### config.mk
export PLATFORM = asap7
export DESIGN_NAME = irq_controller
export DESIGN_NICKNAME = d
export VERILOG_FILES = /design/src/rtl/irq_pkg.sv /design/src/rtl/irq_timer.sv /design/src/rtl/irq_controller.sv
export SDC_FILE = /design/constraint.sdc
export NUM_CORES = 1
export LEC_CHECK = 0
export BUFFER_PORTS_ARGS = -buffer_cell BUFx4_ASAP7_75t_R
export CORE_MARGIN = 0.5
export CORE_UTILIZATION = 50
export CORNER = BC
export CTS_CLUSTER_SIZE = 28
export DETAILED_ROUTE_END_ITERATION = 12
export PLACE_DENSITY = 0.81
export RECOVER_POWER = 100
export SLEW_MARGIN = 20
export SYNTH_ARGS = -nofsm -noshare
export SYNTH_HDL_FRONTEND = slang
export SYNTH_SLANG_ARGS = --single-unit
### constraint.sdc
# times in ps, capacitances in fF
create_clock -name clock -period 260 [get_ports clock]
set_input_delay 78 -clock clock [delete_from_list [all_inputs] [get_ports clock]]
set_output_delay 78 -clock clock [all_outputs]
set_load 2 [all_outputs]
### src/rtl/irq_pkg.sv
// irq_pkg: shared encodings for the interrupt controller.
// FSM states, cause codes, default ISR vectors and the priority picker.
package irq_pkg;

  typedef enum logic [1:0] {
    ST_IDLE    = 2'd0,
    ST_REQ     = 2'd1,
    ST_SERVICE = 2'd2
  } irq_state_e;

  localparam logic [1:0] CAUSE_NONE  = 2'b00;
  localparam logic [1:0] CAUSE_TIMER = 2'b01;
  localparam logic [1:0] CAUSE_KEY   = 2'b10;

  localparam logic [31:0] VEC_TIMER_DEF = 32'd9636;
  localparam logic [31:0] VEC_KEY_DEF   = 32'd9700;

  // Timer outranks keyboard.
  function automatic logic [1:0] pick_cause(
    input logic [1:0] act
  );
    logic [1:0] c;
    c = CAUSE_NONE;
    if (act[0]) begin
      c = CAUSE_TIMER;
    end else if (act[1]) begin
      c = CAUSE_KEY;
    end
    return c;
  endfunction

endpackage

### src/rtl/irq_timer.sv
// irq_timer: free-running tick divider, counts 0..DIV-1 while enabled.
// tc is high during the cycle the counter sits at DIV-1 with en=1.
module irq_timer #(
  parameter int unsigned DIV = 33554432
) (
  input  logic clock,
  input  logic reset,
  input  logic en,
  output logic tc
);

  localparam int unsigned W = (DIV > 1) ? $clog2(DIV) : 1;
  localparam logic [W-1:0] LAST = W'(DIV - 1);

  logic [W-1:0] cnt_q;
  logic [W-1:0] cnt_d;

  assign tc = en && (cnt_q == LAST);

  always_comb begin
    cnt_d = cnt_q;
    if (en) begin
      cnt_d = tc ? '0 : cnt_q + W'(1);
    end
  end

  always_ff @(posedge clock) begin
    if (reset) begin
      cnt_q <= '0;
    end else begin
      cnt_q <= cnt_d;
    end
  end

endmodule

### src/rtl/irq_controller.sv
// irq_controller: timer/keyboard interrupt arbiter with IDLE/REQ/SERVICE flow.
// Define KEYBOARD_IRQ_EN to include the keyboard source.
module irq_controller
  import irq_pkg::*;
#(
  parameter int unsigned TIMER_DIV = 33554432,
  parameter logic [31:0] VEC_TIMER = VEC_TIMER_DEF,
  parameter logic [31:0] VEC_KEY   = VEC_KEY_DEF
) (
  input  logic        clock,
  input  logic        reset,
  input  logic [31:0] pc,
  input  logic        irq_ack,
  input  logic        eoi,
  input  logic        timer_en,
  input  logic [1:0]  mask,
  input  logic        key_sample,
  output logic        irq_req,
  output logic [31:0] irq_vector,
  output logic [31:0] saved_pc,
  output logic [1:0]  irq_cause,
  output logic        in_service
);

  irq_state_e  state_q;
  irq_state_e  state_d;
  logic [1:0]  pend_q;
  logic [1:0]  pend_d;
  logic [1:0]  pend_set;
  logic [1:0]  pend_clr;
  logic [1:0]  pend_act;
  logic [1:0]  mask_eff;
  logic [1:0]  cause_q;
  logic [1:0]  cause_d;
  logic [1:0]  next_cause;
  logic [31:0] vec_q;
  logic [31:0] vec_d;
  logic [31:0] spc_q;
  logic [31:0] spc_d;
  logic        tick;
  logic        key_evt;

  irq_timer #(
    .DIV(TIMER_DIV)
  ) u_timer (
    .clock(clock),
    .reset(reset),
    .en   (timer_en),
    .tc   (tick)
  );

`ifdef KEYBOARD_IRQ_EN
  logic [2:0] ksync_q;

  always_ff @(posedge clock) begin
    if (reset) begin
      ksync_q <= '0;
    end else begin
      ksync_q <= {ksync_q[1:0], key_sample};
    end
  end

  // ksync_q[1] is the synchroniser output, ksync_q[2] its last value
  assign key_evt  = ksync_q[2] ^ ksync_q[1];
  assign mask_eff = mask;
`else
  logic unused_key;

  assign unused_key = key_sample ^ mask[1];
  assign key_evt    = 1'b0;
  assign mask_eff   = {1'b1, mask[0]};
`endif

  assign pend_set   = {key_evt, tick};
  assign pend_act   = pend_q & ~mask_eff;
  assign next_cause = pick_cause(pend_act);

  // Cause codes are one-hot over the pending bits they serve.
  always_comb begin
    pend_clr = '0;
    if (state_q == ST_REQ && irq_ack) begin
      pend_clr = cause_q;
    end
    pend_d = (pend_q & ~pend_clr) | pend_set;
  end

  always_comb begin
    state_d = state_q;
    cause_d = cause_q;
    vec_d   = vec_q;
    spc_d   = spc_q;
    unique case (state_q)
      ST_IDLE: begin
        if (|pend_act) begin
          state_d = ST_REQ;
          cause_d = next_cause;
          vec_d   = (next_cause == CAUSE_TIMER) ? VEC_TIMER : VEC_KEY;
        end
      end
      ST_REQ: begin
        if (irq_ack) begin
          state_d = ST_SERVICE;
          spc_d   = pc;
        end
      end
      ST_SERVICE: begin
        if (eoi) begin
          state_d = ST_IDLE;
          cause_d = CAUSE_NONE;
        end
      end
      default: begin
        state_d = ST_IDLE;
        cause_d = CAUSE_NONE;
      end
    endcase
  end

  always_ff @(posedge clock) begin
    if (reset) begin
      state_q <= ST_IDLE;
      pend_q  <= '0;
      cause_q <= CAUSE_NONE;
      vec_q   <= '0;
      spc_q   <= '0;
    end else begin
      state_q <= state_d;
      pend_q  <= pend_d;
      cause_q <= cause_d;
      vec_q   <= vec_d;
      spc_q   <= spc_d;
    end
  end

  assign irq_req    = (state_q == ST_REQ);
  assign in_service = (state_q == ST_SERVICE);
  assign irq_cause  = cause_q;
  assign irq_vector = vec_q;
  assign saved_pc   = spc_q;

endmodule

==> flow_results.org, run 1 <==
** Final layout
- Area growth, synth to finish :: 22.3%
- The post-route netlist has 35.7% of its cells at a drive strength greater than 1.
- Core Util, Final :: 62.9%
- The count of cells in the finished layout, fillers not included, comes to 505.
- The final layout contains 472 nets.
- Total inserted antenna cells :: 0
- Filler instances :: 467
- Summing all multi-input logic gate instances after layout gives 19.4 µm².
- Sequential Area :: 18.4 µm²

** Synth
- Averaged over all synthesized cells, the footprint is 0.122 µm².
- Sequential cell area fraction in the yosys report :: 41.7%
- Fraction of synthesized cell area taken by the top area cell type :: 41.7%
- After technology mapping, the gate count stands at 361.
- Number of distinct library cells after synthesis :: 27
- Yosys attributes the largest share of cell area to DFFHQNx1_ASAP7_75t_R (42%), OA211x2_ASAP7_75t_R (9.3%), NAND2x1_ASAP7_75t_R (8.1%).
- The cell area that synthesis handed to floorplanning was 44.1 µm².
- The largest total area in the synthesized netlist belongs to DFFHQNx1_ASAP7_75t_R.
- In this run, synthesis produced a sequential element count of 63.
- Synth warnings :: 1

** Routing
- Routed WL per cell :: 1.60 µm
- Wires add up to 809 µm.
- Initial drt markers :: 89
- The count of nets left with antenna violations once routing finished came out at 0.
- After detailed routing, the number of vias per cell comes to 6.43.
- Across all layers, the routed design uses 3245 vias.
- After detailed routing, the number of remaining DRC violations is 0.
- For this run, the detailed router's first-pass iteration total came to 3.

** Critical path
- Required time of the critical path :: 182 ps
- CP startpoint kind :: flop
- Crit Path Class :: reg -> out
- The number of cells on the worst reg-to-reg path is 5.
- The worst setup path is captured at a primary output.
- CP arrival :: 147 ps
- Critical Path Fanout Max :: 6

** Timing
- The routed design could run at a clock period as short as 225 ps.
- Headroom to the max-slew limit came out at 64.2%.
- The number of failing hold endpoints at the final stage was 0.
- Number of pins with negative max-slew slack in the final report :: 0
- The final critical path takes up 86.4% of the cycle.
- Slew at the pin closest to its max-slew limit :: 115 ps
- Setup repair after global routing left no endpoint under its margin.
- Number of endpoints failing setup at the final stage :: 0
- Max Clock Freq :: 4.45 GHz
- Worst hold margin :: 36.9 ps
- Post-route setup TNS :: 0 ps
- Across the routed clock network, the largest skew measured is 3.61 ps.

** Die
- Once the floorplan was initialized, standard cells occupied 51.4% of the core.
- Num ports :: 108
- From bottom edge to top edge, the die measures 10.4 µm.
- The die is 10.4 µm wide.
- The core region is 85.8 µm².
- The die covers 108 µm².
- The floorplan has 34 rows.

** Global route
- Number of global-route vias before repair :: 3087
- The first global-routing pass estimated 1360 µm of wire.
- Total congestion overflow after global routing :: 0
- Global routing consumed, on the M2 layer, 22.6% of the routing resources.
- M4 Usage GRT :: 3.32%
- Global routing consumed, on the M3 layer, 17.2% of the routing resources.
- For this run, the total global-route usage over all layers was measured as 9.45%.
- Entering global routing, the biggest net connects 38 pins.
- GRT busiest layer :: M2

** CTS
- Clock edge transition at the registers on the reported setup and hold paths :: 25 ps
- Cts hold-fix bufs :: 0
- Clock buffer count from CTS :: 9
- Total setup buffers inserted after CTS :: 0
- Clock Root Buffer :: BUFx2_ASAP7_75t_R
- Clock tree from TritonCTS :: done
- CTS built an H-tree with a depth of 3.
- At the later pin of the worst-skew pair, clock insertion delay measures 46 ps.
- After clock tree synthesis, the repair step resized 0 gates.
- No sink is reached through more buffers than the 2 on the longest clock path.
- Number of clock sinks seen by CTS :: 63

** Pwr
- Dividing total power by cell area gives a power density of 13500 nW/µm².
- The analysis attributes to cell leakage a power of 0.0336 µW.
- Worst-case vdd ir drop :: 0.00402 V

** Place
- Number of buffer cells added on primary ports :: 79
- Including well taps, the total number of placed cells is 489.
- Once detailed placement completed, the half-perimeter wirelength came to 586 µm.
- Routability congestion estimate from global placement :: 0.527

** Worst hold path
- The tightest min-delay check is of the reg -> reg type.
- Hold-critical path depth :: 1

** Run
- Reported max-cap violation count :: 0

** Status
- The flow ran to the end, and the final reports show no timing, DRC or antenna violations.
-- worst paths after layout --
kind | start | to | slack (ps)
min reg2reg | irq_vector[10] | irq_vector[10] | 37
min | irq_vector[10] | irq_vector[10] | 37
max | state_q[1] | in_service | 35
max reg2reg | state_q[1] | saved_pc[24] | 63
-- flip-flops by register name, summed over array words and instances (netlist names) --
register and cells:
pend_q 1, irq_vector 2, u_timer.cnt_q 25, state_q 2, saved_pc 32, irq_cause 1
-- synth_stat cells, drive strengths merged --
cell type / count
AND2: 4
AND3: 15
AND4: 2
AND5: 11
AO21: 11
AO31: 1
AO33: 1
AOI21: 2
AOI221: 2
BUF: 52
DFFHQN: 63
INV: 53
NAND2: 41
NOR2: 22
NOR3: 1
OA21: 4
OA211: 35
OA31: 1
OAI21: 3
OR2: 6
OR3: 11
OR4: 13
OR5: 6
TIELO: 1
-- per-layer routing --
layer	wire length (µm)	up-vias
M2	312	1664
M7	0	-
M4	89	59
M6	0	0
M1	-	1308
M3	375	214
M5	32	0
-- layout make-up --
type | count | area share, %
Clock buffer | 14 | 3.46
Clock inverter | 2 | 0.324
Inverter | 53 | 4.30
Multi-Input combinational cell | 192 | 36.0
Sequential cell | 63 | 34.1
Tap cell | 68 | 3.68
Tie cell | 26 | 2.11
Timing Repair Buffer | 87 | 16.1
-- placed cells by master, fill, tap and decap left out, types with 2 or more instances in the layout --
master,Yosys,layout
BUFx4_ASAP7_75t_R,0,79
DFFHQNx1_ASAP7_75t_R,63,63
INVx1_ASAP7_75t_R,53,53
NAND2x1_ASAP7_75t_R,41,41
OA211x2_ASAP7_75t_R,35,35
TIELOx1_ASAP7_75t_R,1,26
NOR2x1_ASAP7_75t_R,22,22
BUFx2_ASAP7_75t_R,49,17
AND3x1_ASAP7_75t_R,15,15
OR4x1_ASAP7_75t_R,13,13
AND5x1_ASAP7_75t_R,11,11
AO21x1_ASAP7_75t_R,11,11
OR3x1_ASAP7_75t_R,11,10
OR5x1_ASAP7_75t_R,6,6
OR2x2_ASAP7_75t_R,5,5
AND2x2_ASAP7_75t_R,4,4
OA21x2_ASAP7_75t_R,4,4
OAI21x1_ASAP7_75t_R,3,3
BUFx12_ASAP7_75t_R,0,3
AND4x1_ASAP7_75t_R,2,2
AOI221x1_ASAP7_75t_R,2,2
AOI21x1_ASAP7_75t_R,2,2
-- stage by stage --
step           total power [µW]  instance area [µm²]  setup slack, ps
4_1_cts                     733                 54.2             34.5
6_report                    731                 53.9             35.4
5_1_grt                     745                 53.9             27.4
3_5_place_dp                420                 52.2             44.4
3_3_place_gp                420                 52.2             44.8
2_1_floorplan               406                 45.2             52.1
-- power by group --
part	total (µW)	internal (µW)	leakage, µW	switching (µW)
combinational	39.3	20.3	0.0215	19.0
clock	326	185	0.00171	142
sequential	365	363	0.0104	1.66
total	731	568	0.0336	162
-- logic make-up (layout without fill, tap and decap cells) --
kind of cell,Yosys count,after routing,synth area share [%]
compound gates,60,60,16.0
buf+inv,105,156,14.2
flops,63,63,41.7
other cells,1,26,0.0992
simple gates,132,132,28.0
-- critical path, cell delays in order (launching register included) --
cell,delay [ps]
DFFHQNx1_ASAP7_75t_R,53
INVx1_ASAP7_75t_R,12
AND2x2_ASAP7_75t_R,17
BUFx4_ASAP7_75t_R,19
No activity file was read; power rests on OpenSTA's default activity.
==> run 2, diff against run 1 <==
--- a/config.mk
+++ b/config.mk
@@ -6,12 +6,14 @@
 export NUM_CORES = 1
 export LEC_CHECK = 0
 export BUFFER_PORTS_ARGS = -buffer_cell BUFx4_ASAP7_75t_R
+export CORE_ASPECT_RATIO = 0.8
 export CORE_MARGIN = 0.5
-export CORE_UTILIZATION = 50
+export CORE_UTILIZATION = 35
 export CORNER = BC
 export CTS_CLUSTER_SIZE = 28
 export DETAILED_ROUTE_END_ITERATION = 12
-export PLACE_DENSITY = 0.81
+export GPL_ROUTABILITY_DRIVEN = 1
+export PLACE_DENSITY = 0.61
 export RECOVER_POWER = 100
 export SLEW_MARGIN = 20
 export SYNTH_ARGS = -nofsm -noshare
==> run 2 against run 1 <==
Against the previous run: worst setup slack worse by 3.5 ps; largest cell class unchanged; power increased by 8.2%; sequential share of layout area decreased by 0.26 points; first-iteration DRC count decreased by 22%; clock skew shrank 1.0 ps; global-route usage fell by 2.5 points; final area grew 0.78%; sequential power barely moved; worst hold slack improved by 0.17 ps; critical path depth increased by 2; fmax down 1.5%; combinational power fell by 2%.
==> flow_results.org, run 2 (synthesized netlist as in run 1, its figures left out) <==
** Final layout
- The number of inserted filler cells in the final layout is 652 (was 467).
- The final antenna diode count is 0 (unchanged).
- Most common cell after layout, fill and taps aside :: BUFx4_ASAP7_75t_R (unchanged)
- Largest register FFs :: 32 (unchanged)
- Total area of multi-input combinational cells :: 19.4 µm² (about the same)
- Core Util, Final :: 43.6% (was 62.9%)
- Most used cells in the layout excluding fill and tap cells :: BUFx4_ASAP7_75t_R (87), DFFHQNx1_ASAP7_75t_R (63), INVx1_ASAP7_75t_R (53) (was BUFx4_ASAP7_75t_R (79), DFFHQNx1_ASAP7_75t_R (63), INVx1_ASAP7_75t_R (53))
- The area added between synthesis and finish came to 23.3% (was 22.3%).
- The total number of nets in the final design is 470 (was 472).
- Fraction of layout cells with a size suffix above 1 :: 35.2% (was 35.7%)
- Sequential Area :: 18.4 µm² (unchanged)

** Timing
- Post-route setup TNS :: 0 ps (unchanged)
- Final clock skew :: 2.61 ps (was 3.61 ps)
- The achievable frequency is 4.38 GHz (was 4.45 GHz).
- The share of the clock period used by the worst path after layout was 87.7% (was 86.4%).
- The final period demand of the worst path was 228 ps (was 225 ps).
- Hold Fails Final Rpt :: 0 (unchanged)
- Number of endpoints failing setup at the final stage :: 0 (unchanged)
- Setup repair after global routing missed its margin :: no (unchanged)
- The worst max-slew margin expressed relative to the limit is 48.6% (was 64.2%).
- The number of slew-limit violations in the final report was 0 (unchanged).
- The slew at the pin closest to its max-slew limit was 164 ps (was 115 ps).

** Global route
- The aggregate global-route resource usage was 6.90% (was 9.45%).
- First-pass GRT wire length :: 1330 µm (was 1360 µm)
- The total congestion overflow came to 0 (unchanged).
- Pin count of the biggest net entering global routing :: 53 (was 38)
- The via count of the first global-routing pass came to 2933 (was 3087).

** Routing
- The violation count after the first detailed-route iteration was 69 (was 89).
- Antenna Nets Post-Route :: 0 (unchanged)
- The via count came to 3174 (was 3245).
- Routed length on M4 :: 88 µm (was 89 µm)
- Via/cell ratio :: 6.24 (was 6.43)
- Drt pass-1 iters :: 3 (unchanged)
- The amount of wire on M3 after detailed routing was 343 µm (was 375 µm).
- Residual DRC count :: 0 (unchanged)
- The aggregate routed wire length came to 821 µm (was 809 µm).
- The sum of routed wire segments on M2 is 351 µm (was 312 µm).
- Routed WL per cell :: 1.61 µm (was 1.60 µm)

** Critical path
- Required time of the critical path :: 296 ps (was 182 ps)
- The launch point of the worst reg-to-reg path was state_q[1] (unchanged).
- The category of the worst setup path launch point is a flop (unchanged).
- Crit Path Class :: reg -> reg (was reg -> out)
- The data arrival time at the worst-slack endpoint was 265 ps (was 147 ps).
- Critical Path Fanout Max :: 52 (was 6)
- Setup slack of the most critical reg-to-reg path :: 32 ps (was 63 ps)
- The worst reg2reg path depth came to 5 (unchanged).
- The capture instance of the worst register-to-register path is saved_pc[26] (was saved_pc[24]).
- Critical Path Start :: state_q[1] (unchanged)
- The kind of end point of the critical path was a flop (was primary output).
- The endpoint of the most critical setup path is saved_pc[26] (was in_service).

** CTS
- The number of buffers added by the clock tree synthesis step came to 9 (unchanged).
- The source-to-sink clock delay at the later pin of the worst-skew pair was 46 ps (about the same).
- The clock input transition at the sequential cells of the worst setup and hold paths came to 16 ps (was 25 ps).
- The clock tree from TritonCTS was done (unchanged).
- The clock tree buffer depth came to 2 (unchanged).
- Cts hold-fix bufs :: 0 (unchanged)
- H-tree levels :: 3 (unchanged)
- Number of gates resized after CTS :: 0 (unchanged)
- Total setup buffers inserted after CTS :: 0 (unchanged)
- Number of clock sinks seen by CTS :: 63 (unchanged)
- Clock Root Buffer :: BUFx4_ASAP7_75t_R (was BUFx2_ASAP7_75t_R)

** Place
- HPWL after detailed placement :: 598 µm (was 586 µm)
- The count of buffers from port buffering came to 79 (unchanged).
- The final RePlAce weighted congestion came to 0.550 (was 0.527).

** Pwr
- The static leakage power is 0.0339 µW (was 0.0336 µW).
- Power density over cell area :: 14500 nW/µm² (was 13500 nW/µm²)
- Worst-case vdd ir drop :: 0.00426 V (was 0.00402 V)

** Run
- The number of max-cap violations was 0 (unchanged).

** Die
- The die footprint came to 150 µm² (was 108 µm²).
- Effective utilization at floorplan :: 35.4% (was 51.4%)
- The placeable core region was 125 µm² (was 85.8 µm²).
- Width of the die :: 13.5 µm (was 10.4 µm)
- Total number of placement rows :: 37 (was 34)
- Num ports :: 108 (unchanged)
- Die Y-Extent :: 11.0 µm (was 10.4 µm)

** Worst hold path
- The class of the worst hold path was reg -> reg (unchanged).

** Status
- Result of the run: complete, no violations (unchanged).
run 2: per-layer routing:
layer  global-route usage (%)  vias to the layer above  share of wire (%)
M7                          0                        -                  0
M3                       11.5                      186                 42
M1                          -                     1304                  -
M5                       2.68                        0                4.8
M4                       3.13                       64                 11
M2                       17.0                     1620                 43
M6                          0                        0                  0
run 2: where the power goes:
part,internal [µW],total (µW),leakage (µW),switching [µW]
logic,19.8,38.7,0.0213,18.9
clock network,245,385,0.00220,140
registers,365,367,0.0104,1.63
run 2: through the flow:
step / power, µW / instance area, µm² / hold slack, ps / cells / setup slack [ps]
2_1_floorplan: 406 / 45.2 / 35.4 / 386 / 52.1
3_3_place_gp: 419 / 52.1 / 36.6 / 493 / 42.6
3_5_place_dp: 419 / 52.1 / 36.8 / 493 / 41.9
4_1_cts: 797 / 54.5 / 37.0 / 509 / 35.0
5_1_grt: 810 / 54.4 / 38.4 / 509 / 20.2
6_report: 790 / 54.4 / 37.0 / 509 / 31.9
run 2: final cells by class:
type	count	area share, %
clock buffer	14	4.29
tie	26	2.09
inverter	53	4.27
multi-input combinational	192	35.7
sequential	63	33.8
timing repair buffer	85	15.6
clock inverter	2	0.268
tap	74	3.97
run 2: worst min-delay path by stage:
stage,startpoint,endpoint,cells after the start
floorplan,irq_vector[10],irq_vector[10],1
global placement,irq_vector[10],irq_vector[10],1
detailed placement,irq_vector[10],irq_vector[10],1
CTS,irq_vector[10],irq_vector[10],1
global route,irq_vector[10],irq_vector[10],1
finish,irq_vector[10],irq_vector[10],1
run 2: critical path, stage by stage (launching register included):
cell and delay, ps:
DFFHQNx1_ASAP7_75t_R 51, INVx1_ASAP7_75t_R 12, OR3x1_ASAP7_75t_R 29, BUFx2_ASAP7_75t_R 67, NAND2x1_ASAP7_75t_R 23, OA211x2_ASAP7_75t_R 23
==> run 3, diff against run 2 <==
--- a/config.mk
+++ b/config.mk
@@ -13,8 +13,10 @@
 export CTS_CLUSTER_SIZE = 28
 export DETAILED_ROUTE_END_ITERATION = 12
 export GPL_ROUTABILITY_DRIVEN = 1
+export HOLD_SLACK_MARGIN = 15.0
 export PLACE_DENSITY = 0.61
 export RECOVER_POWER = 100
+export REMOVE_ABC_BUFFERS = 1
 export SLEW_MARGIN = 20
 export SYNTH_ARGS = -nofsm -noshare
 export SYNTH_HDL_FRONTEND = slang
==> run 3 against run 2 <==
Against the previous run: combinational power barely moved; first-iteration DRC count unchanged; clock skew shrank 0.23 ps; fmax grew 1.8%; worst setup slack improved by 4.0 ps; worst hold slack improved by 0.065 ps; via count is 0.32% lower; final cell count is 0.20% higher; routed wire length decreased by 5.1%; non-clock buffer count up 1; die area did not move.
==> flow_results.org, run 3 (synthesized netlist as in run 1, its figures left out) <==
** Status
- Result of the run :: complete, no violations (unchanged)

** Worst hold path
- The class of the worst hold path is reg -> reg (unchanged).
- Hold-critical path depth :: 1 (unchanged)
- The hold path startpoint was irq_vector[10] (unchanged).
- Endpoint of the worst hold path :: irq_vector[10] (unchanged)

** Global route
- Pin count of the biggest net entering global routing :: 29 (was 53)
- Number of global-route vias before repair :: 2791 (was 2933)
- The total congestion overflow was 0 (unchanged).
- The aggregate global-route resource usage came to 6.45% (was 6.90%).
- The first-pass GRT wire length was 1240 µm (was 1330 µm).

** Critical path
- The setup slack of the most critical reg-to-reg path was 42 ps (was 32 ps).
- The worst reg2reg path depth was 5 (unchanged).
- Nature of the critical path endpoint :: primary output (was flop)
- The maximum fanout along the worst path came to 6 (was 52).
- CP startpoint kind :: flop (unchanged)
- The capture instance of the worst register-to-register path is saved_pc[22] (was saved_pc[26]).
- Required time of the critical path :: 182 ps (was 296 ps)
- R2r startpoint :: state_q[1] (unchanged)
- CP arrival :: 146 ps (was 265 ps)
- The kind of critical path is reg -> out (was reg -> reg).

** Final layout
- Largest register FFs :: 32 (unchanged)
- Filler instances :: 627 (was 652)
- Fraction of layout cells with a size suffix above 1 :: 35.3% (was 35.2%)
- The most common cell after layout, fill and taps aside was BUFx4_ASAP7_75t_R (unchanged).
- Post-route non-filler standard cell count :: 510 (was 509)
- The total number of nets in the final design came to 471 (was 470).
- The area added between synthesis and finish is 22.1% (was 23.3%).
- Total inserted antenna cells :: 0 (unchanged)
- Most used cells in the layout excluding fill and tap cells :: BUFx4_ASAP7_75t_R (87), DFFHQNx1_ASAP7_75t_R (63), INVx1_ASAP7_75t_R (53) (unchanged)

** Routing
- The violation count after the first detailed-route iteration is 69 (unchanged).
- Drt pass-1 iters :: 3 (unchanged)
- Via total after detailed routing :: 3164 (was 3174)
- Residual DRC count :: 0 (unchanged)
- The antenna violation net count after detailed routing came to 0 (unchanged).
- The aggregate routed wire length is 779 µm (was 821 µm).
- The via density per instance was 6.20 (was 6.24).
- Routed WL per cell :: 1.53 µm (was 1.61 µm)
- The sum of routed wire segments on M2 is 338 µm (was 351 µm).
- The amount of wire on M3 after detailed routing was 311 µm (was 343 µm).
- The M4 layer wire length in the routed design was 89 µm (was 88 µm).

** Pwr
- The relative contribution of combinational cells to total power came to 5.5% (was 4.9%).
- The worst vdd rail ir drop was 0.00291 V (was 0.00426 V).
- The internal power contribution is 553 µW (was 630 µW).
- The proportion of power drawn by flip-flops and latches came to 51.9% (was 46.4%).
- The switching part of the total power came to 21.7% (was 20.3%).
- Proportion of power drawn by the clock network :: 42.6% (was 48.7%)
- The power density of the placed cells came to 13100 nW/µm² (was 14500 nW/µm²).
- Leakage power of the design :: 0.0333 µW (was 0.0339 µW)
- Net switching component of the power :: 154 µW (was 161 µW)

** Die
- Die Area :: 150 µm² (unchanged)
- The overall die height came to 11.0 µm (unchanged).
- The starting density of the core is 35.4% (unchanged).
- Num ports :: 108 (unchanged)
- Total number of placement rows :: 37 (unchanged)
- Standard cell core area :: 125 µm² (unchanged)
- Width of the die :: 13.5 µm (unchanged)

** CTS
- The count of instances resized after the clock tree is built is 0 (unchanged).
- The cell at the root of the clock tree is BUFx4_ASAP7_75t_R (unchanged).
- Cts hold-fix bufs :: 0 (unchanged)
- Clock edge transition at the registers on the reported setup and hold paths :: 16 ps (about the same)
- The number of H-tree branching levels is 3 (unchanged).
- The clock tree from TritonCTS is done (unchanged).
- The TritonCTS sink count was 63 (unchanged).
- The clock tree buffer depth is 2 (unchanged).
- Total setup buffers inserted after CTS :: 0 (unchanged)
- Clock buffer count from CTS :: 9 (unchanged)
- The source-to-sink clock delay at the later pin of the worst-skew pair is 46 ps (about the same).

** Place
- The number of placed cells counting well taps came to 494 (was 493).
- The final RePlAce weighted congestion is 0.581 (was 0.550).
- The placed wire-length estimate after detailed placement was 566 µm (was 598 µm).
- Worst slack at placement :: 33.6 ps (was 41.9 ps)
- The count of buffers from port buffering came to 79 (unchanged).

** Timing
- Max-slew headroom at the worst pin :: 70.1% (was 48.6%)
- The final setup violation count was 0 (unchanged).
- Post-layout min period :: 224 ps (was 228 ps)
- Number of pins with negative max-slew slack in the final report :: 0 (unchanged)
- The setup skew after layout is 2.39 ps (was 2.61 ps).
- Setup repair after global routing missed its margin :: no (unchanged)
- The share of the clock period used by the worst path after layout came to 86.2% (was 87.7%).
- The achievable frequency is 4.46 GHz (was 4.38 GHz).
- Hold Fails Final Rpt :: 0 (unchanged)
- Slew at the pin closest to its max-slew limit :: 95.8 ps (was 164 ps)
- The least setup slack across all paths after layout was 35.9 ps (was 31.9 ps).

** Run
- The number of max-cap violations was 0 (unchanged).
[run 3: changes by cell type in the layout (fill, tap and decap cells not counted)]
cell / delta
BUFx4f_ASAP7_75t_R: +3
INVx3_ASAP7_75t_R: -1
BUFx3_ASAP7_75t_R: -1
BUFx24_ASAP7_75t_R: -2
BUFx2_ASAP7_75t_R: +2
[run 3: final cells by class]
type	count	area, µm²	area share (%)
multi-input cells	192	19.4	36.1
flip-flops and latches	63	18.4	34.1
repair buffers	86	8.54	15.9
inverters	53	2.32	4.31
well taps	74	2.16	4.01
clock buffers	15	1.81	3.36
tie cells	26	1.14	2.11
clock inverters	1	0.0729	0.135
[run 3: power by group through the flow]
| stage | Sequential (µW) | Clock (µW) | Combinational, µW |
|---|---|---|---|
| after CTS | 367 | 306 | 39.7 |
| after global routing | 367 | 317 | 40.4 |
| after global placement | 380 | 0 | 39.5 |
| final | 367 | 301 | 38.6 |
| after floorplan | 380 | 0 | 13.9 |
| after detailed placement | 380 | 0 | 39.5 |
[run 3: worst max-delay path by stage]
stage	startpoint	endpoint	slack [ps]	cells past startpoint
after floorplan	irq_ack	pend_q[0]	-44	4
after global placement	reset	u_timer.cnt_q[13]	35	5
after detailed placement	reset	u_timer.cnt_q[13]	34	5
after CTS	state_q[1]	in_service	35	3
after global routing	state_q[1]	in_service	31	3
final	state_q[1]	in_service	36	3
[run 3: per-layer routing]
metal	track usage (%)	part of all wire, %
M6	0	0
M4	3.59	11
M3	10.2	40
M7	0	0
M5	2.59	5.1
M2	15.8	43
[run 3: worst max-delay path, cell delays in order (launching register included)]
cell	delay, ps
DFFHQNx1_ASAP7_75t_R	51
INVx1_ASAP7_75t_R	12
AND2x2_ASAP7_75t_R	17
BUFx4_ASAP7_75t_R	19
[run 3: stage by stage]
| step | total power [µW] | TNS [ps] | hold WS (ps) | utilization, % | area (µm²) |
|---|---|---|---|---|---|
| finish | 707 | 0 | 37.1 | 43.2 | 53.8 |
| global route | 724 | 0 | 39.8 | 43.2 | 53.8 |
| CTS | 713 | 0 | 37.1 | 43.4 | 54.1 |
| detailed placement | 420 | 0 | 36.9 | 41.9 | 52.2 |
| global placement | 420 | 0 | 36.4 | 41.9 | 52.2 |
| floorplan | 394 | -1449 | 35.0 | - | 41.2 |
